Note: the PDK is modified. The flow below ran on IHP SG13G2 with a modified .lib file, in which the cells' delays, pin capacitances and power were randomly rescaled. The results are therefore not those of the original IHP SG13G2. The other PDK files (.lef, .gds, wire RC) are unchanged.

$ cat config.mk
export PLATFORM = ihp-sg13g2
export DESIGN_NAME = lifo_stack_param_flat
export DESIGN_NICKNAME = d
export VERILOG_FILES = /design/src/rtl/lifo_stack_param_if.sv /design/src/rtl/lifo_stack_param.sv /design/src/flat_wrapper.sv
export SDC_FILE = /design/constraint.sdc
export NUM_CORES = 1
export LEC_CHECK = 0
export ABC_AREA = 1
export BUFFER_PORTS_ARGS = -buffer_cell sg13g2_buf_2
export CAP_MARGIN = 20
export CORE_MARGIN = 24
export CORE_UTILIZATION = 61
export DETAILED_ROUTE_END_ITERATION = 6
export LIB_FILES = /design/modified/sg13g2_stdcell_typ_1p20V_25C.lib
export PLACE_DENSITY = 0.83
export SETUP_SLACK_MARGIN = 0.02
export SLEW_MARGIN = 40
export SYNTH_ARGS = -nofsm -noshare
export SYNTH_HDL_FRONTEND = slang
export SYNTH_SLANG_ARGS = --single-unit
$ cat constraint.sdc
create_clock -name clk -period 2.2 [get_ports clk]
set_input_delay 0.44 -clock clk [delete_from_list [all_inputs] [get_ports clk]]
set_output_delay 0.44 -clock clk [all_outputs]
set_load 0.1 [all_outputs]
$ cat src/rtl/lifo_stack_param_if.sv
// Producer/consumer bundle for lifo_stack_param: push/pop requests in,
// popped word, peek, occupancy and error strobes out.
interface lifo_stack_param_if #(
    parameter int WIDTH = 8,
    parameter int DEPTH = 16
);
    localparam int CW = $clog2(DEPTH + 1);

    logic             push;
    logic             pop;
    logic [WIDTH-1:0] data_in;
    logic             clr_err;
    logic [WIDTH-1:0] data_out;
    logic             data_valid;
    logic [WIDTH-1:0] top_data;
    logic [CW-1:0]    count;
    logic             empty;
    logic             full;
    logic             almost_full;
    logic             overflow;
    logic             underflow;
    logic             err_sticky;

    modport master (
        output push, pop, data_in, clr_err,
        input  data_out, data_valid, top_data, count, empty, full,
               almost_full, overflow, underflow, err_sticky
    );

    modport slave (
        input  push, pop, data_in, clr_err,
        output data_out, data_valid, top_data, count, empty, full,
               almost_full, overflow, underflow, err_sticky
    );
endinterface

$ cat src/rtl/lifo_stack_param.sv
// Parametrised clocked LIFO stack with registered pop output, combinational
// peek, registered occupancy flags and sticky overflow/underflow reporting.
module lifo_stack_param #(
    parameter int WIDTH    = 8,
    parameter int DEPTH    = 16,
    parameter int AF_LEVEL = DEPTH - 2
) (
    input  logic                clk,
    input  logic                rst,
    lifo_stack_param_if.slave   bus
);
    localparam int CW = $clog2(DEPTH + 1);
    localparam int AW = (DEPTH > 1) ? $clog2(DEPTH) : 1;

    logic [WIDTH-1:0] mem_q [DEPTH];

    logic [CW-1:0]    count_q, count_d;
    logic [WIDTH-1:0] data_out_q, data_out_d;
    logic             data_valid_q, data_valid_d;
    logic             empty_q, empty_d;
    logic             full_q, full_d;
    logic             almost_full_q, almost_full_d;
    logic             overflow_q, overflow_d;
    logic             underflow_q, underflow_d;
    logic             err_sticky_q, err_sticky_d;

    logic             wr_en;
    logic [AW-1:0]    wr_idx;
    logic [AW-1:0]    top_idx;

    // Only meaningful when the stack is non-empty; wraps harmlessly otherwise.
    assign top_idx = AW'(count_q - CW'(1));

    always_comb begin
        // NOTE: every always_comb output gets a default first so no path infers a latch.
        count_d      = count_q;
        data_out_d   = data_out_q;
        data_valid_d = 1'b0;
        overflow_d   = 1'b0;
        underflow_d  = 1'b0;
        wr_en        = 1'b0;
        wr_idx       = AW'(count_q);

        unique case ({bus.push, bus.pop})
            2'b10: begin
                if (full_q) begin
                    overflow_d = 1'b1;
                end else begin
                    wr_en   = 1'b1;
                    count_d = count_q + CW'(1);
                end
            end
            2'b01: begin
                if (empty_q) begin
                    underflow_d = 1'b1;
                end else begin
                    data_out_d   = mem_q[top_idx];
                    data_valid_d = 1'b1;
                    count_d      = count_q - CW'(1);
                end
            end
            2'b11: begin
                data_valid_d = 1'b1;
                if (empty_q) begin
                    data_out_d = bus.data_in;
                end else begin
                    // Replace-top: old top leaves, new word takes its slot.
                    data_out_d = mem_q[top_idx];
                    wr_en      = 1'b1;
                    wr_idx     = top_idx;
                end
            end
            default: ;
        endcase

        empty_d       = (count_d == '0);
        full_d        = (count_d == CW'(DEPTH));
        almost_full_d = (count_d >= CW'(AF_LEVEL));
        err_sticky_d  = (err_sticky_q & ~bus.clr_err) | overflow_d | underflow_d;
    end

    // NOTE: sequential state uses non-blocking assignments so every flop samples pre-edge values.
    always_ff @(posedge clk or posedge rst) begin
        if (rst) begin
            count_q       <= '0;
            data_out_q    <= '0;
            data_valid_q  <= 1'b0;
            empty_q       <= 1'b1;
            full_q        <= 1'b0;
            almost_full_q <= 1'b0;
            overflow_q    <= 1'b0;
            underflow_q   <= 1'b0;
            err_sticky_q  <= 1'b0;
        end else begin
            count_q       <= count_d;
            data_out_q    <= data_out_d;
            data_valid_q  <= data_valid_d;
            empty_q       <= empty_d;
            full_q        <= full_d;
            almost_full_q <= almost_full_d;
            overflow_q    <= overflow_d;
            underflow_q   <= underflow_d;
            err_sticky_q  <= err_sticky_d;
        end
    end

    // NOTE: storage is deliberately not reset; count_q=0 already marks every entry as dead.
    always_ff @(posedge clk) begin
        if (wr_en) begin
            mem_q[wr_idx] <= bus.data_in;
        end
    end

    assign bus.data_out    = data_out_q;
    assign bus.data_valid  = data_valid_q;
    assign bus.top_data    = empty_q ? '0 : mem_q[top_idx];
    assign bus.count       = count_q;
    assign bus.empty       = empty_q;
    assign bus.full        = full_q;
    assign bus.almost_full = almost_full_q;
    assign bus.overflow    = overflow_q;
    assign bus.underflow   = underflow_q;
    assign bus.err_sticky  = err_sticky_q;
endmodule
$ cat src/flat_wrapper.sv
// flat-port wrapper written by rule: the top's interface ports become plain ports
module lifo_stack_param_flat 
#(
    parameter int WIDTH    = 8,
    parameter int DEPTH    = 16,
    parameter int AF_LEVEL = DEPTH - 2
)
  (clk, rst, bus_push, bus_pop, bus_data_in, bus_clr_err, bus_data_out, bus_data_valid, bus_top_data, bus_count, bus_empty, bus_full, bus_almost_full, bus_overflow, bus_underflow, bus_err_sticky);
  lifo_stack_param_if #(.WIDTH(WIDTH), .DEPTH(DEPTH)) bus_i ();
  input  logic clk;
  input  logic rst;
  input wire logic [$bits(bus_i.push)-1:0] bus_push;
  input wire logic [$bits(bus_i.pop)-1:0] bus_pop;
  input wire logic [$bits(bus_i.data_in)-1:0] bus_data_in;
  input wire logic [$bits(bus_i.clr_err)-1:0] bus_clr_err;
  output wire logic [$bits(bus_i.data_out)-1:0] bus_data_out;
  output wire logic [$bits(bus_i.data_valid)-1:0] bus_data_valid;
  output wire logic [$bits(bus_i.top_data)-1:0] bus_top_data;
  output wire logic [$bits(bus_i.count)-1:0] bus_count;
  output wire logic [$bits(bus_i.empty)-1:0] bus_empty;
  output wire logic [$bits(bus_i.full)-1:0] bus_full;
  output wire logic [$bits(bus_i.almost_full)-1:0] bus_almost_full;
  output wire logic [$bits(bus_i.overflow)-1:0] bus_overflow;
  output wire logic [$bits(bus_i.underflow)-1:0] bus_underflow;
  output wire logic [$bits(bus_i.err_sticky)-1:0] bus_err_sticky;
  assign bus_i.push = bus_push;
  assign bus_i.pop = bus_pop;
  assign bus_i.data_in = bus_data_in;
  assign bus_i.clr_err = bus_clr_err;
  assign bus_data_out = bus_i.data_out;
  assign bus_data_valid = bus_i.data_valid;
  assign bus_top_data = bus_i.top_data;
  assign bus_count = bus_i.count;
  assign bus_empty = bus_i.empty;
  assign bus_full = bus_i.full;
  assign bus_almost_full = bus_i.almost_full;
  assign bus_overflow = bus_i.overflow;
  assign bus_underflow = bus_i.underflow;
  assign bus_err_sticky = bus_i.err_sticky;
  lifo_stack_param #(.WIDTH(WIDTH), .DEPTH(DEPTH), .AF_LEVEL(AF_LEVEL)) u_core (.clk(clk), .rst(rst), .bus(bus_i));
endmodule
$ cat ihp-sg13g2_excerpts/config.mk
# Some lines of ihp-sg13g2/config.mk
# A value set with ?= is a default, which the design's own settings replace.
export DONT_USE_CELLS += \
sg13g2_lgcp_1 \
sg13g2_sighold \
sg13g2_slgcp_1 \
sg13g2_dfrbp_2
export IO_PLACER_V ?= Metal2
export IO_PLACER_H ?= Metal3
export CORE_MARGIN ?= 17.5
export PLACE_DENSITY ?= 0.65
export MIN_ROUTING_LAYER    ?= Metal2
export MAX_ROUTING_LAYER    ?= Metal5
$ cat ihp-sg13g2_excerpts/tech.lef
# Some lines of ihp-sg13g2/lef/sg13g2_tech.lef
LAYER Metal2
  TYPE ROUTING ;
  DIRECTION VERTICAL ;
  PITCH 0.48 ;
  WIDTH 0.20 ;
END Metal2
LAYER Metal3
  TYPE ROUTING ;
  DIRECTION HORIZONTAL ;
  PITCH 0.42 ;
  WIDTH 0.20 ;
END Metal3
LAYER Metal4
  TYPE ROUTING ;
  DIRECTION VERTICAL ;
  PITCH 0.48 ;
  WIDTH 0.20 ;
END Metal4
LAYER Metal5
  TYPE ROUTING ;
  DIRECTION HORIZONTAL ;
  PITCH 0.42 ;
  WIDTH 0.20 ;
END Metal5
# Some lines of ihp-sg13g2/lef/sg13g2_stdcell.lef
SITE CoreSite
  CLASS CORE ;
  SIZE 0.48 BY 3.78 ;
END CoreSite
$ cat ihp-sg13g2_excerpts/setRC.tcl
# Some lines of ihp-sg13g2/setRC.tcl
# Resistance in kohm and capacitance in pF, per um of wire. Final timing uses extracted values instead.
set_layer_rc -layer Metal2 -resistance 2.53519E-03 -capacitance 1.69121E-04
set_layer_rc -layer Metal3 -resistance 1.54329E-03 -capacitance 1.82832E-04
set_layer_rc -layer Metal4 -resistance 6.31424E-04 -capacitance 1.66454E-04
set_layer_rc -layer Metal5 -resistance 6.84051E-04 -capacitance 8.57431E-05
set_wire_rc -signal -resistance 2.07259E-03 -capacitance 1.73072E-04
set_wire_rc -clock -resistance 2.48603E-03 -capacitance 1.44812E-04
$ cat ihp-sg13g2_excerpts/modified/cells.lib
/* modified .lib (not the original values) */
/* Excerpt of the modified library that the flow read. It holds, for a selection of cell families,
   the type with the most instances after synthesis (run 1). Some cells of the worst setup path
   after layout (run 1) are included. Some of that path's arcs have their delay table, with only the
   index points near the path's slews and loads. Of an arc's conditions, only those that set its
   delay on the path are kept. The other tables are samples, cut to their first index points.
   Everything else is left out. */
/* /design/modified/sg13g2_stdcell_typ_1p20V_25C.lib (modified) */
library (sg13g2_stdcell_typ_1p20V_25C) {
  delay_model : table_lookup;
  capacitive_load_unit (1,pf);
  leakage_power_unit : "1pW";
  time_unit : "1ns";
  voltage_unit : "1V";
  input_threshold_pct_fall : 50;
  input_threshold_pct_rise : 50;
  nom_voltage : 1.2;
  output_threshold_pct_fall : 50;
  output_threshold_pct_rise : 50;
  slew_lower_threshold_pct_fall : 20;
  slew_lower_threshold_pct_rise : 20;
  slew_upper_threshold_pct_fall : 80;
  slew_upper_threshold_pct_rise : 80;
  power_lut_template (POWER_7x7ds1) {
    variable_1 : input_transition_time;
    variable_2 : total_output_net_capacitance;
  }
  lu_table_template (TIMING_DELAY_7x7ds1) {
    variable_1 : input_net_transition;
    variable_2 : total_output_net_capacitance;
  }
  power_lut_template (passive_POWER_7x1ds1) {
    variable_1 : input_transition_time;
  }
  cell (sg13g2_a21oi_1) {
    area : 9.072;
    cell_leakage_power : 164.847;
    pin (Y) {
      direction : "output";
      function : "!((A1*A2)+B1)";
      internal_power () {
        related_pin : "B1";
        rise_power (POWER_7x7ds1) {
          index_1 ("0.0186, 0.0966, 0.174");
          index_2 ("0.001, 0.0234, 0.039");
          values ( \
            "0.00211659, 0.00253889, 0.00249994", \
            "0.00206049, 0.00230401, 0.00234934", \
            "0.00220583, 0.00223176, 0.00228792" \
          );
        }
      }
    }
    pin (A1) {
      direction : "input";
      capacitance : 0.00295364;
    }
    pin (A2) {
      direction : "input";
      capacitance : 0.0029885;
    }
    pin (B1) {
      direction : "input";
      capacitance : 0.00282072;
    }
  }
  cell (sg13g2_a22oi_1) {
    area : 10.8486;
    pin (Y) {
      direction : "output";
      function : "!((A1*A2)+(B1*B2))";
      timing () {
        related_pin : "A2";
        timing_sense : negative_unate;
        timing_type : combinational;
        when : "(A1 * B1)";
        cell_rise (TIMING_DELAY_7x7ds1) {
          index_1 ("0.0966, 0.174, 0.3294");
          index_2 ("0.001, 0.0234, 0.039");
          values ( \
            "0.0886941, 0.219172, 0.306497", \
            "0.106939, 0.246679, 0.334651", \
            "0.1315, 0.295199, 0.388448" \
          );
        }
      }
    }
    pin (A1) {
      direction : "input";
      capacitance : 0.00304154;
    }
    pin (A2) {
      direction : "input";
      capacitance : 0.00303378;
    }
    pin (B1) {
      direction : "input";
      capacitance : 0.00297711;
    }
    pin (B2) {
      direction : "input";
      capacitance : 0.00295508;
    }
  }
  cell (sg13g2_buf_1) {
    area : 7.2576;
    cell_leakage_power : 157.753;
    pin (X) {
      direction : "output";
      function : "A";
    }
    pin (A) {
      direction : "input";
      capacitance : 0.00212759;
    }
  }
  cell (sg13g2_buf_16) {
    area : 45.36;
    pin (X) {
      direction : "output";
      function : "A";
      timing () {
        related_pin : "A";
        timing_sense : positive_unate;
        timing_type : combinational;
        cell_fall (TIMING_DELAY_7x7ds1) {
          index_1 ("0.0186, 0.0966, 0.174");
          index_2 ("0.001, 0.3744");
          values ( \
            "0.0700664, 0.143812", \
            "0.111174, 0.186356", \
            "0.138468, 0.215916" \
          );
        }
      }
    }
    pin (A) {
      direction : "input";
      capacitance : 0.0160269;
    }
  }
  cell (sg13g2_dfrbpq_1) {
    area : 48.9888;
    cell_leakage_power : 898.508;
    pin (Q) {
      direction : "output";
      function : "IQ";
    }
    pin (CLK) {
      direction : "input";
      capacitance : 0.00218805;
      internal_power () {
        rise_power (passive_POWER_7x1ds1) {
          index_1 ("0.0186, 0.0966, 0.174");
          values ( \
            "0.0112677, 0.0108737, 0.0109006" \
          );
        }
      }
    }
    pin (D) {
      direction : "input";
      capacitance : 0.0011215;
    }
    pin (RESET_B) {
      direction : "input";
      capacitance : 0.00401846;
    }
    ff (IQ,IQN) {
      clear : "RESET_B'";
      clocked_on : "CLK";
      next_state : "D";
    }
  }
  cell (sg13g2_dfrbpq_2) {
    area : 50.8032;
    pin (Q) {
      direction : "output";
      function : "IQ";
      timing () {
        related_pin : "CLK";
        timing_sense : non_unate;
        timing_type : rising_edge;
        cell_fall (TIMING_DELAY_7x7ds1) {
          index_1 ("0.0186, 0.0966");
          index_2 ("0.001, 0.0468");
          values ( \
            "0.165128, 0.226877", \
            "0.202329, 0.264007" \
          );
        }
      }
    }
    pin (CLK) {
      direction : "input";
      capacitance : 0.00219546;
    }
    pin (D) {
      direction : "input";
      capacitance : 0.00112439;
    }
    pin (RESET_B) {
      direction : "input";
      capacitance : 0.00405327;
    }
    ff (IQ,IQN) {
      clear : "RESET_B'";
      clocked_on : "CLK";
      next_state : "D";
    }
  }
  cell (sg13g2_inv_1) {
    area : 5.4432;
    cell_leakage_power : 95.7649;
    pin (Y) {
      direction : "output";
      function : "!(A)";
      internal_power () {
        related_pin : "A";
        rise_power (POWER_7x7ds1) {
          index_1 ("0.0186, 0.0966");
          index_2 ("0.001, 0.0234");
          values ( \
            "0.00245976, 0.0031631", \
            "0.00245903, 0.00277158" \
          );
        }
      }
    }
    pin (A) {
      direction : "input";
      capacitance : 0.00252336;
    }
  }
  cell (sg13g2_inv_2) {
    area : 7.2576;
    pin (Y) {
      direction : "output";
      function : "!(A)";
      timing () {
        related_pin : "A";
        timing_sense : negative_unate;
        timing_type : combinational;
        cell_rise (TIMING_DELAY_7x7ds1) {
          index_1 ("0.0186, 0.0966, 0.174");
          index_2 ("0.001, 0.0468");
          values ( \
            "0.0185971, 0.0876742", \
            "0.03501, 0.131785", \
            "0.0429796, 0.166509" \
          );
        }
      }
    }
    pin (A) {
      direction : "input";
      capacitance : 0.00499389;
    }
  }
  cell (sg13g2_nand2_1) {
    area : 7.2576;
    cell_leakage_power : 108.869;
    pin (Y) {
      direction : "output";
      function : "!(A*B)";
    }
    pin (A) {
      direction : "input";
      capacitance : 0.00285707;
    }
    pin (B) {
      direction : "input";
      capacitance : 0.00294834;
    }
  }
  cell (sg13g2_nand3_1) {
    area : 9.072;
    pin (Y) {
      direction : "output";
      function : "!(A*B*C)";
      timing () {
        related_pin : "A";
        timing_sense : negative_unate;
        timing_type : combinational;
        cell_fall (TIMING_DELAY_7x7ds1) {
          index_1 ("0.0186, 0.0966, 0.174");
          index_2 ("0.001, 0.0234, 0.039");
          values ( \
            "0.0654551, 0.268562, 0.407226", \
            "0.103437, 0.323451, 0.462904", \
            "0.127593, 0.37597, 0.518183" \
          );
        }
      }
    }
    pin (A) {
      direction : "input";
      capacitance : 0.00285097;
    }
    pin (B) {
      direction : "input";
      capacitance : 0.0029794;
    }
    pin (C) {
      direction : "input";
      capacitance : 0.00294938;
    }
  }
  cell (sg13g2_nor2_1) {
    area : 7.2576;
    cell_leakage_power : 140.141;
    pin (Y) {
      direction : "output";
      function : "!(A+B)";
    }
    pin (A) {
      direction : "input";
      capacitance : 0.00288865;
    }
    pin (B) {
      direction : "input";
      capacitance : 0.00277311;
    }
  }
  cell (sg13g2_nor2_2) {
    area : 10.8864;
    pin (Y) {
      direction : "output";
      function : "!(A+B)";
      timing () {
        related_pin : "A";
        timing_sense : negative_unate;
        timing_type : combinational;
        cell_fall (TIMING_DELAY_7x7ds1) {
          index_1 ("0.0186, 0.0966");
          index_2 ("0.001, 0.0234");
          values ( \
            "0.0283738, 0.0609803", \
            "0.0586679, 0.110359" \
          );
        }
      }
    }
    pin (A) {
      direction : "input";
      capacitance : 0.00551315;
    }
    pin (B) {
      direction : "input";
      capacitance : 0.0053241;
    }
  }
  cell (sg13g2_o21ai_1) {
    area : 9.072;
    cell_leakage_power : 157.034;
    pin (Y) {
      direction : "output";
      function : "!((A1+A2)*B1)";
      timing () {
        related_pin : "A1";
        timing_sense : negative_unate;
        timing_type : combinational;
        cell_rise (TIMING_DELAY_7x7ds1) {
          index_1 ("0.0186, 0.0966");
          index_2 ("0.001, 0.0234, 0.039");
          values ( \
            "0.112962, 0.37793, 0.559363", \
            "0.161139, 0.432694, 0.614606" \
          );
        }
      }
    }
    pin (A1) {
      direction : "input";
      capacitance : 0.00276467;
    }
    pin (A2) {
      direction : "input";
      capacitance : 0.00273929;
    }
    pin (B1) {
      direction : "input";
      capacitance : 0.0026319;
    }
  }
  cell (sg13g2_or2_1) {
    area : 9.072;
    cell_leakage_power : 222.896;
    pin (X) {
      direction : "output";
      function : "(A+B)";
      timing () {
        related_pin : "A";
        timing_sense : positive_unate;
        timing_type : combinational;
        cell_rise (TIMING_DELAY_7x7ds1) {
          index_1 ("0.0186, 0.0966");
          index_2 ("0.001, 0.0234");
          values ( \
            "0.0665127, 0.144362", \
            "0.110366, 0.188833" \
          );
        }
      }
    }
    pin (A) {
      direction : "input";
      capacitance : 0.001975;
    }
    pin (B) {
      direction : "input";
      capacitance : 0.0018377;
    }
  }
  cell (sg13g2_tiehi) {
    area : 7.2576;
    cell_leakage_power : 63.292;
    pin (L_HI) {
      direction : "output";
      function : "1";
    }
  }
  cell (sg13g2_xnor2_1) {
    area : 14.5152;
    cell_leakage_power : 212.296;
    pin (Y) {
      direction : "output";
      function : "!(A^B)";
      timing () {
        related_pin : "A";
        timing_sense : non_unate;
        timing_type : combinational;
        cell_rise (TIMING_DELAY_7x7ds1) {
          index_1 ("0.0186, 0.0966");
          index_2 ("0.001, 0.0234");
          values ( \
            "0.0908415, 0.311313", \
            "0.136836, 0.365034" \
          );
        }
      }
    }
    pin (A) {
      direction : "input";
      capacitance : 0.00545314;
    }
    pin (B) {
      direction : "input";
      capacitance : 0.00493566;
    }
  }
}
Results with the modified .lib:
# ---- Use of the excerpt's cells after synthesis (run 1)
# cell_type n area_um2
set synth_cells_by_type {}
lappend synth_cells_by_type {a21oi_1 350 3175.2}
lappend synth_cells_by_type {dfrbpq_1 148 7250.3}
lappend synth_cells_by_type {inv_1 97 528.0}
lappend synth_cells_by_type {nor2_1 63 457.2}
lappend synth_cells_by_type {nand2_1 46 333.8}
lappend synth_cells_by_type {buf_1 39 283.0}
lappend synth_cells_by_type {a22oi_1 22 238.7}
lappend synth_cells_by_type {nand3_1 12 108.9}
lappend synth_cells_by_type {nor2_2 8 87.1}
lappend synth_cells_by_type {inv_2 3 21.8}
lappend synth_cells_by_type {xnor2_1 2 29.0}
lappend synth_cells_by_type {o21ai_1 1 9.1}
lappend synth_cells_by_type {or2_1 1 9.1}
lappend synth_cells_by_type {tiehi 1 7.3}
lappend synth_cells_by_type {{other types (11)} 112 1166.7}
lappend synth_cells_by_type {total 905 13705.1}

# ---- Worst setup path after layout (run 1), arc by arc
# With extracted wires. A load is pins plus wire; the timer also models wire resistance, so a delay can differ from the table's value at that load.
dict set report layout_path_start {
  path_type {register to output}
  launch_clock_arrival_ns 0.4125
}
# cell_type pins edge_in_out wire_delay_in_ns input_transition_ns output_load_pF cell_delay_ns out_arrival_ns
set layout_path_arcs {}
lappend layout_path_arcs {dfrbpq_2 CLK->Q rise->fall 0.0000 0.0308 0.0422 0.2252 0.6377}
lappend layout_path_arcs {inv_2 A->Y fall->rise 0.0021 0.0771 0.0194 0.0669 0.7067}
lappend layout_path_arcs {nor2_2 A->Y rise->fall 0.0002 0.0572 0.0185 0.0761 0.7830}
lappend layout_path_arcs {buf_8 A->X fall->fall 0.0001 0.0546 0.0407 0.1041 0.8873}
lappend layout_path_arcs {buf_16 A->X fall->fall 0.0015 0.0342 0.0597 0.0897 0.9785}
lappend layout_path_arcs {buf_8 A->X fall->fall 0.0009 0.0298 0.0436 0.0924 1.0717}
lappend layout_path_arcs {buf_1 A->X fall->fall 0.0008 0.0344 0.0186 0.1140 1.1865}
lappend layout_path_arcs {a21oi_1 A1->Y fall->rise 0.0005 0.0732 0.0095 0.1132 1.3002}
lappend layout_path_arcs {nand3_1 A->Y rise->fall 0.0002 0.1026 0.0146 0.2405 1.5408}
lappend layout_path_arcs {a22oi_1 A2->Y fall->rise 0.0004 0.2198 0.0131 0.1934 1.7346}
lappend layout_path_arcs {buf_1 A->X rise->rise 0.0004 0.1504 0.0110 0.1410 1.8759}
lappend layout_path_arcs {nor2_2 B->Y rise->fall 0.0002 0.0622 0.0205 0.0771 1.9533}
lappend layout_path_arcs {buf_16 A->X fall->fall 0.0004 0.1144 0.1108 0.1377 2.0914}
dict set report layout_capture {
  t_arrival_ns 2.0955
  t_required_ns 1.7600
  path_slack_ns -0.3355
}

Results with the modified .lib:
==> flow_summary_export.csv, run 1 <==
group,metric,value,unit
run_status,status,"finished with violations",
run_status,violations,"fanout limit, setup timing",
placed_design,place_hpwl,23000,µm
hold_path,whs_path_depth,2,
layout,drive_gt1_share,21.3,%
global_route,grt_pass1_wl,65700,µm
worst_setup_path,crit_buf_inv,7,
sta,min_period,2.54,ns
yosys,ys_types,25,
drt,drcViolationCount,0,
sta,fanout_violations,1,
floorplan,die_w,198,µm
sta,tightestPinTransition,0.516,ns
floorplan,die_area,39200,µm²
worst_setup_path,rrSetupSlack,-0.06,ns
placed_design,dp_slack,-0.0416,ns
yosys,synth.top_cells.by_count,"350 x a21oi_1, 148 x dfrbpq_1, 97 x inv_1",
sta,grt_setup_unrepaired,"true",
placed_design,gp_congestion,0.540,
sta,clock.fmax,394,MHz
cts,htreeDepth,5,
yosys,synth_top_area_share,52.9,%
power,vdd_drop_max,0.0152,V
cts,clockRootBuffer,"buf_8",
flow_run,drv_cap,0,
cts,cts.path.max_buffers,3,
cts,clock_latency,0.41,ns
drt,totalWireLength,48200,µm
placed_design,placed_cell_area,15600,µm²
worst_setup_path,path_max_fanout,8,
worst_setup_path,crit_path_max_incr_delay,0.24,ns
cts,numCtsBuffers,49,
floorplan,dieHeight,198,µm
worst_setup_path,startpoint_type,"flip-flop",
layout,fin_area,18600,µm²
yosys,synth.avg_cell_area,15.1,µm²
sta,whs,0.222,ns
sta,finalCritPeriodShare,115,%
worst_setup_path,crit_path_end_kind,"primary output",
power,power.total,21600,µW
floorplan,pin_count,41,
yosys,synthFlopType,"dfrbpq_1",
worst_setup_path,slowest_stage,"nand3_1",
sta,setup_slack,-0.336,ns
drt,drt_iter0_markers,1332,
global_route,grt_start_max_net_pins,17,
layout,syn_to_final_growth,35.8,%
worst_setup_path,arrival,2.10,ns
sta,finalMaxSlewViolations,0,
sta,slew_headroom,79.4,%
cts,cts_hold_buf,0,
drt,vias_per_cell,7.33,
worst_setup_path,worst_r2r_path_depth,12,
yosys,ys_seq_elements,148,
yosys,yosys-top-cells-area,"dfrbpq_1 53%, a21oi_1 23%, inv_1 3.9%",
yosys,synth_most_common_cell,"a21oi_1",
floorplan,core,22100,µm²
hold_path,min_path_type,"in2reg",
yosys,synth_area,13700,µm²
worst_setup_path,cpLargestDelayFamily,"buffers and inverters",
power,leakagePower,0.570,µW
cts,clk_pin_slew,0.03,ns
cts,cts_tree,"done",
layout,fin_nets,1269,
drt,vias,9285,
layout,nFillCells,622,
global_route,grtUsageTotal,14.9,%
global_route,grt_pass1_vias,8570,
worst_setup_path,path_depth,12,
power,p_per_area,1160,nW/µm²
layout,fin_cells,1266,
floorplan,start_util,62.1,%
sta,skew,0.0146,ns
drt,dr.pass1.iters,5,
worst_setup_path,worstPathRequired,1.76,ns
layout,multiInputGateArea,5580,µm²
placed_design,io_buffer_count,40,
drt,detail_route.wl_per_cell,38.1,µm
layout,regArea,7260,µm²
sta,hold_violations,0,
global_route,grt.overflow.total,0,
yosys,yosysWarnings,1,
placed_design,post-place-cells,1115,
worst_setup_path,path_cells,"inv_2 > nor2_2 > buf_8 > buf_16 > buf_8 > buf_1 > a21oi_1 > nand3_1 > a22oi_1 > buf_1 > nor2_2 > buf_16",
layout,diodes,0,
drt,antenna_left,0,
global_route,antenna_found_initial,0,
yosys,syn_inst,905,
yosys,synth_top_area_cell,"dfrbpq_1",
cts,clock_sinks,148,
floorplan,rows,39,
yosys,yosysSeqAreaShare,52.9,%
worst_setup_path,critPathKind,"reg2out",
sta,setup_viol,10,
floorplan,taps,0,
[sequential cells by signal, summed over array words and instances, names as in the netlist]
register,count
u_core.bus.almost_full,1
u_core.bus.count,5
u_core.bus.data_out,8
u_core.bus.data_valid,1
u_core.bus.empty,1
u_core.bus.err_sticky,1
u_core.bus.full,1
u_core.bus.overflow,1
u_core.bus.underflow,1
u_core.mem_q,128
[worst reg2reg max path, delay by kind of cell (launching register included)]
family | cells | stage delay [ns]
and+or+nand+nor | 5 | 1.14
DFF | 1 | 0.24
buffers and inverters | 6 | 0.62
AOI/OAI and AO/OA | 1 | 0.15
[power breakdown]
| part | switching (µW) | internal [µW] | total [µW] |
|---|---|---|---|
| logic | 5220 | 5080 | 10300 |
| registers | 623 | 5530 | 6150 |
| clock network | 984 | 4160 | 5140 |
| total | 6820 | 14800 | 21600 |
[kinds of logic (layout without fill, tap and decap cells)]
family                 Yosys count  in the layout  synth area share [%]
AO/OA/AOI/OAI                  375            375                  25.2
AND/OR/NAND/NOR                207            207                  13.0
other                            1            128                0.0530
buffers and inverters          172            406                  8.61
XOR/XNOR                         2              2                 0.212
flip-flops                     148            148                  52.9
[what timing repair did]
item | 4_1_cts | 5_1_grt
endpoints found under the hold margin | 0 | 0
setup buffers | 103 | 40
pin swaps | 20 | 32
resized for setup | 76 | 70
setup endpoints to repair | 8 | 133
[stage by stage]
stage	util, %	setup TNS, ns
after floorplan	-	0
after global placement	70.8	0
after detailed placement	70.8	-0.218
after CTS	83.4	-0.160
after global routing	84.3	-4.89
final	84.3	-2.25
[final timing paths]
| path | to | start |
|---|---|---|
| max in group asynchronous | u_core.bus.almost_full | rst |
| min in group asynchronous | u_core.bus.data_out[2] | rst |
| max reg2reg | u_core.bus.almost_full | u_core.bus.count[1] |
| max | bus_top_data[0] | u_core.bus.count[1] |
| min reg2reg | u_core.mem_q[12][1] | u_core.mem_q[12][1] |
| min | u_core.bus.err_sticky | bus_clr_err |
[metal layers]
metal | vias to the layer above | track usage (%) | routed length [µm]
Metal5 | - | 0 | 576
Metal4 | 120 | 5.07 | 9520
Metal3 | 1145 | 20.7 | 18600
Metal2 | 4271 | 36.1 | 19500
Metal1 | 3749 | - | -
[final cells by class]
type                    instances  share of cell area, %
clock buffers                  61                   8.66
inverters                     103                   3.26
multi-input cells             584                   30.0
flip-flops and latches        148                   39.0
tie cells                     128                   4.99
repair buffers                242                   14.2
[layout by cell type, fill, tap and decap left out, types with 6 or more instances in the layout]
cell type / netlist / routed
buf_8: 1 / 51
nand3_1: 12 / 12
a21oi_1: 350 / 325
a22oi_1: 22 / 22
inv_1: 97 / 90
nor2_1: 63 / 39
nand2_2: 1 / 6
nor2_2: 8 / 32
inv_2: 3 / 7
buf_16: 0 / 25
dfrbpq_1: 148 / 145
inv_4: 3 / 6
a21oi_2: 2 / 27
tiehi: 1 / 128
nor2b_1: 46 / 41
nor3_2: 12 / 18
buf_4: 5 / 19
buf_2: 24 / 70
nand2_1: 46 / 41
buf_1: 39 / 138
nor3_1: 15 / 9
(Power assumes the default switching activity.)
==> run 2: changes to the inputs <==
- clock period: 2.2 -> 2.9 ns (I/O delays scaled with it)
Results with the modified .lib:
==> run 2 against run 1 <==
Effect of this change: the flow finishes with violations (fanout limit); setup slack better by 0.50 ns; total power down 36%; core utilization down 6.9 points; via count down 21%; sequential power down 25%; wire length down 33%; clock power down 26%; die area unchanged; global-route usage down 3.7 points; hold slack better by 0.053 ns; combinational power down 47%; non-clock buffer count down 100; critical path type unchanged; critical endpoint is now bus_top_data[7]; highest routed layer unchanged.
==> flow_summary_export.csv, run 2 (synthesis gave the netlist of run 1 again) <==
group,metric,value,unit
run_status,status,"finished with violations",
run_status,violations,"fanout limit",
worst_setup_path,r2r_start,"u_core.bus.count[0]",
placed_design,gp_congestion,0.551,
placed_design,io_buffer_count,40,
floorplan,die_w,198,µm
layout,regMostFlops,"u_core.mem_q",
placed_design,place_hpwl,23400,µm
drt,totalWireLength,32400,µm
global_route,grt_start_max_net_pins,17,
sta,skew,0.00690,ns
cts,clockRootBuffer,"buf_8",
sta,hold_violations,0,
sta,tightestPinTransition,0.597,ns
floorplan,die_area,39200,µm²
power,seqPwrFrac,33.1,%
layout,diodes,0,
layout,fin_nets,1169,
sta,clock.fmax,366,MHz
floorplan,core,22100,µm²
cts,numCtsBuffers,49,
layout,nFillCells,888,
sta,setup_viol,0,
layout,syn_to_final_growth,24.7,%
sta,min_period,2.73,ns
floorplan,dieHeight,198,µm
sta,slew_headroom,76.2,%
sta,timing.setup.tns,0,ns
hold_path,min_path_type,"reg2reg",
cts,clock_sinks,148,
cts,clock_latency,0.41,ns
sta,grt_setup_unrepaired,"true",
global_route,grt_pass1_wl,49700,µm
power,vdd_drop_max,0.00901,V
hold_path,whs_path_depth,2,
worst_setup_path,rr_endpoint,"u_core.mem_q[1][1]",
drt,dr.pass1.iters,5,
floorplan,pin_count,41,
drt,vias,7372,
cts,cts_tree,"done",
hold_path,hold_start,"u_core.mem_q[12][5]",
layout,largest_register_ffs,128,
drt,antenna_left,0,
drt,vias_per_cell,6.32,
worst_setup_path,arrival,2.15,ns
power,p_per_area,813,nW/µm²
drt,drcViolationCount,0,
floorplan,rows,39,
layout,most-common-layout-cells,"350 x a21oi_1, 148 x dfrbpq_1, 128 x tiehi",
worst_setup_path,crit_path_end_kind,"primary output",
power,switching_share,29.2,%
worst_setup_path,rrSetupSlack,0.42,ns
drt,detail_route.wl_per_cell,27.8,µm
cts,clk_pin_slew,0.03,ns
power,clockPowerShare,27.5,%
flow_run,drv_cap,0,
hold_path,min_to,"u_core.mem_q[12][5]",
global_route,grt_pass1_vias,7171,
layout,drive_gt1_share,13.1,%
sta,finalCritPeriodShare,94.3,%
worst_setup_path,critPathKind,"reg2out",
worst_setup_path,startpoint_type,"flip-flop",
cts,cts_hold_buf,0,
sta,finalMaxSlewViolations,0,
power,p_switching,4050,µW
drt,drt_iter0_markers,577,
worst_setup_path,path_max_fanout,8,
worst_setup_path,worst_r2r_path_depth,15,
cts,htreeDepth,5,
floorplan,start_util,62.1,%
global_route,grt.overflow.total,0,
power,leakagePower,0.592,µW
floorplan,taps,0,
layout,fin_area,17100,µm²
power,intPower,9840,µW
global_route,antenna_found_initial,0,
sta,fanout_violations,1,
cts,cts.path.max_buffers,3,
layout,layout_commonest_cell,"a21oi_1",
power,comb_power_share,39.4,%
global_route,grtUsageTotal,11.2,%
placed_design,placed_cell_area,15400,µm²
worst_setup_path,worstPathRequired,2.32,ns
run 2: stage by stage:
step / setup slack [ns] / hold WS [ns] / utilization (%) / total power [µW] / cells
5_1_grt: 0.00489 / 0.287 / 77.4 / 14400 / 1166
6_report: 0.166 / 0.275 / 77.4 / 13900 / 1166
4_1_cts: 0.0475 / 0.276 / 77.0 / 13700 / 1157
3_5_place_dp: 0.362 / 0.266 / 69.6 / 9810 / 1095
3_3_place_gp: 0.409 / 0.263 / 69.6 / 9710 / 1095
2_1_floorplan: 0.0602 / 0.253 / - / 7580 / 1032
run 2: worst max path at each step:
stage | slack [ns] | depth (start not counted) | start | to
after floorplan | 0.06 | 9 | u_core.bus.count[1] | bus_top_data[3]
after global placement | 0.41 | 10 | bus_pop | u_core.mem_q[4][5]
after detailed placement | 0.36 | 15 | u_core.bus.count[0] | u_core.mem_q[1][1]
after CTS | 0.05 | 9 | u_core.bus.count[1] | bus_top_data[7]
after global routing | 0.005 | 10 | u_core.bus.count[1] | bus_top_data[7]
final | 0.17 | 12 | u_core.bus.count[0] | bus_top_data[7]
run 2: worst max-delay path, stage by stage, from the launching register on:
cell and delay [ns]:
dfrbpq_1 0.22, buf_2 0.18, inv_2 0.10, nor2_2 0.15, inv_1 0.18, buf_1 0.16
nor2_1 0.14, a21oi_1 0.06, inv_1 0.04, a21oi_1 0.08, a22oi_1 0.18, nor2_2 0.12
buf_16 0.13
run 2: power groups by stage:
stage / combinational [µW] / sequential [µW] / clock, µW
final: 5470 / 4600 / 3820
after global routing: 5780 / 4660 / 3940
after CTS: 5300 / 4580 / 3830
after detailed placement: 5220 / 4590 / 0
after global placement: 5140 / 4570 / 0
after floorplan: 2810 / 4760 / 0
run 2: cell type report:
class	count	area, µm²	area share (%)
Clock buffer	61	1610	9.44
Inverter	103	586	3.43
Multi-Input combinational cell	584	5290	31.0
Sequential cell	148	7250	42.4
Tie cell	128	929	5.44
Timing Repair Buffer	142	1420	8.31
run 2: per-layer routing:
layer / global-route usage (%) / wire length (µm) / vias to the layer above
Metal2: 27.0 / 14700 / 3419
Metal3: 18.1 / 14900 / 401
Metal5: 0 / 85 / -
Metal4: 0.601 / 2780 / 11
Metal1: - / - / 3541
run 2: repair_timing:
action / 4_1_cts / 5_1_grt
pin swaps: 1 / 4
gates cloned: 0 / 0
hold endpoints to repair: 0 / 0
setup buffers: 1 / 9
resized for setup: 5 / 12
endpoints found under the setup margin: 8 / 8
==> run 3: changes to the inputs <==
- CORE_UTILIZATION: 61 -> 30
- PLACE_DENSITY: 0.83 -> unset
Results with the modified .lib:
==> run 3 against run 2 <==
Effect of this change: die area rose by 75%; total power fell by 0.83%; sequential cell count did not move; highest routed layer unchanged; the flow still finishes with violations (fanout limit); non-clock buffer count fell by 3; critical path type unchanged.
==> flow_summary_export.csv, run 3 (synthesis gave the netlist of run 1 again) <==
group,metric,value,unit
power,comb_power_share,39.3,%
drt,metal3_length,14900,µm
sta,clock.fmax,360,MHz
worst_setup_path,cpMostUsedCell,"nor2_1",
run_status,status,"finished with violations",
worst_setup_path,critPathKind,"reg2out",
run_status,violations,"fanout limit",
drt,detail_route.wl_per_cell,27.8,µm
global_route,grt_pass1_wl,49400,µm
cts,htreeDepth,5,
global_route,grt_start_max_net_pins,17,
worst_setup_path,worst_r2r_path_depth,9,
global_route,antenna_found_initial,0,
layout,diodes,0,
sta,setup_slack,0.120,ns
placed_design,place_hpwl,24600,µm
worst_setup_path,worstPathRequired,2.32,ns
layout,most-common-layout-cells,"350 x a21oi_1, 148 x dfrbpq_1, 128 x tiehi",
worst_setup_path,slowest_stage,"nor2_1",
cts,clock_sinks,148,
sta,setup_viol,0,
drt,wl_metal4,960,µm
worst_setup_path,path_cells,"inv_2 > nand2_2 > nor2_1 > nor2_1 > buf_1 > a21oi_1 > a22oi_1 > nor2_1 > buf_16",
power,intPower,9830,µW
drt,drcViolationCount,0,
worst_setup_path,crit_end,"bus_top_data[5]",
sta,timing.setup.tns,0,ns
layout,nFillCells,2852,
power,switching_share,28.6,%
sta,finalCritPeriodShare,95.9,%
placed_design,gp_congestion,0.506,
cts,cts.path.max_buffers,3,
sta,grt_setup_unrepaired,"true",
worst_setup_path,path_depth,9,
hold_path,min_path_type,"reg2reg",
layout,drive_gt1_share,13.0,%
placed_design,dp_slack,0.246,ns
worst_setup_path,crit_path_max_incr_delay,0.34,ns
power,leakagePower,2.07,µW
cts,numCtsBuffers,49,
worst_setup_path,r2r_start,"u_core.bus.count[0]",
power,p_switching,3940,µW
sta,slew_headroom,78.7,%
layout,fin_nets,1166,
cts,clk_pin_slew,0.03,ns
worst_setup_path,startpoint_type,"flip-flop",
floorplan,taps,0,
power,vdd_drop_max,0.0110,V
drt,antenna_left,0,
floorplan,die_w,262,µm
drt,dr.pass1.iters,4,
flow_run,drv_cap,0,
layout,regMostFlops,"u_core.mem_q",
sta,fanout_violations,1,
floorplan,dieHeight,262,µm
sta,hold_violations,0,
worst_setup_path,crit_start,"u_core.bus.count[2]",
global_route,grt_pass1_vias,7101,
placed_design,placed_cell_area,15400,µm²
power,p_per_area,807,nW/µm²
layout,largest_register_ffs,128,
sta,finalMaxSlewViolations,0,
sta,whs,0.274,ns
placed_design,io_buffer_count,40,
floorplan,core,44400,µm²
cts,clockRootBuffer,"buf_8",
worst_setup_path,arrival,2.20,ns
layout,layout_commonest_cell,"a21oi_1",
drt,wl_metal2,16200,µm
global_route,grt.overflow.total,0,
drt,vias_per_cell,5.98,
cts,clock_latency,0.41,ns
layout,fin_area,17100,µm²
drt,totalWireLength,32300,µm
drt,vias,6960,
floorplan,pin_count,41,
sta,min_period,2.78,ns
worst_setup_path,path_max_fanout,7,
sta,tightestPinTransition,0.533,ns
worst_setup_path,rr_endpoint,"u_core.mem_q[9][7]",
worst_setup_path,cpLargestDelayFamily,"simple AND/OR/NAND/NOR gates",
drt,drt_iter0_markers,409,
cts,cts_tree,"done",
layout,syn_to_final_growth,24.5,%
floorplan,start_util,30.9,%
power,seqPwrFrac,33.0,%
worst_setup_path,crit_path_end_kind,"primary output",
worst_setup_path,crit_buf_inv,3,
worst_setup_path,rrSetupSlack,0.63,ns
global_route,grtUsageTotal,6.27,%
sta,skew,0.00818,ns
power,clockPowerShare,27.7,%
floorplan,die_area,68500,µm²
floorplan,rows,55,
==> run 3: stage by stage <==
step	cells	util [%]	total power [µW]
2_1_floorplan	1032	-	7580
3_3_place_gp	1093	34.6	9800
3_5_place_dp	1093	34.6	9840
4_1_cts	1158	38.3	13700
5_1_grt	1163	38.4	14300
6_report	1163	38.4	13800
==> run 3: tightest hold or removal path, delay by kind of cell, from the launching register on <==
family          cells  cell delay, ns
compound gates      2            0.07
flops               1            0.17
==> run 3: routing by layer <==
metal,part of all wire (%),vias to the layer above,global-route usage (%)
Metal5,0.76,-,0.196
Metal4,3.0,14,0.0126
Metal3,46,176,10.5
Metal2,50,3231,14.8
Metal1,-,3539,-
==> run 3: layout make-up <==
type,count,area (µm²),area share [%]
flip-flops and latches,148,7250,42.5
clock buffers,61,1610,9.45
repair buffers,139,1420,8.31
multi-input cells,584,5270,30.9
inverters,103,586,3.43
tie cells,128,929,5.44
==> run 3: power by group through the flow <==
stage                     combinational, µW  clock [µW]  sequential, µW
after floorplan                        2810           0            4760
after global placement                 5250           0            4550
after detailed placement               5290           0            4560
after CTS                              5350        3830            4540
after global routing                   5780        3940            4610
final                                  5420        3820            4540
==> run 3: how the worst min path moves through the flow <==
stage	start	end	slack, ns	depth (start not counted)
2_1_floorplan	u_core.mem_q[10][3]	u_core.mem_q[10][3]	0.25	2
3_3_place_gp	u_core.mem_q[3][1]	u_core.mem_q[3][1]	0.26	2
3_5_place_dp	u_core.mem_q[3][0]	u_core.mem_q[3][0]	0.27	2
4_1_cts	u_core.mem_q[10][3]	u_core.mem_q[10][3]	0.27	2
5_1_grt	u_core.mem_q[15][1]	u_core.mem_q[15][1]	0.28	2
6_report	u_core.mem_q[10][3]	u_core.mem_q[10][3]	0.27	2
==> run 3: what timing repair did <==
| item | in CTS | in global routing |
|---|---|---|
| setup buffers | 4 | 5 |
| endpoints found under the setup margin | 8 | 8 |
| resized for setup | 2 | 6 |
| pin swaps | 3 | 3 |
| cloned | 0 | 0 |
| hold buffers | 0 | 0 |
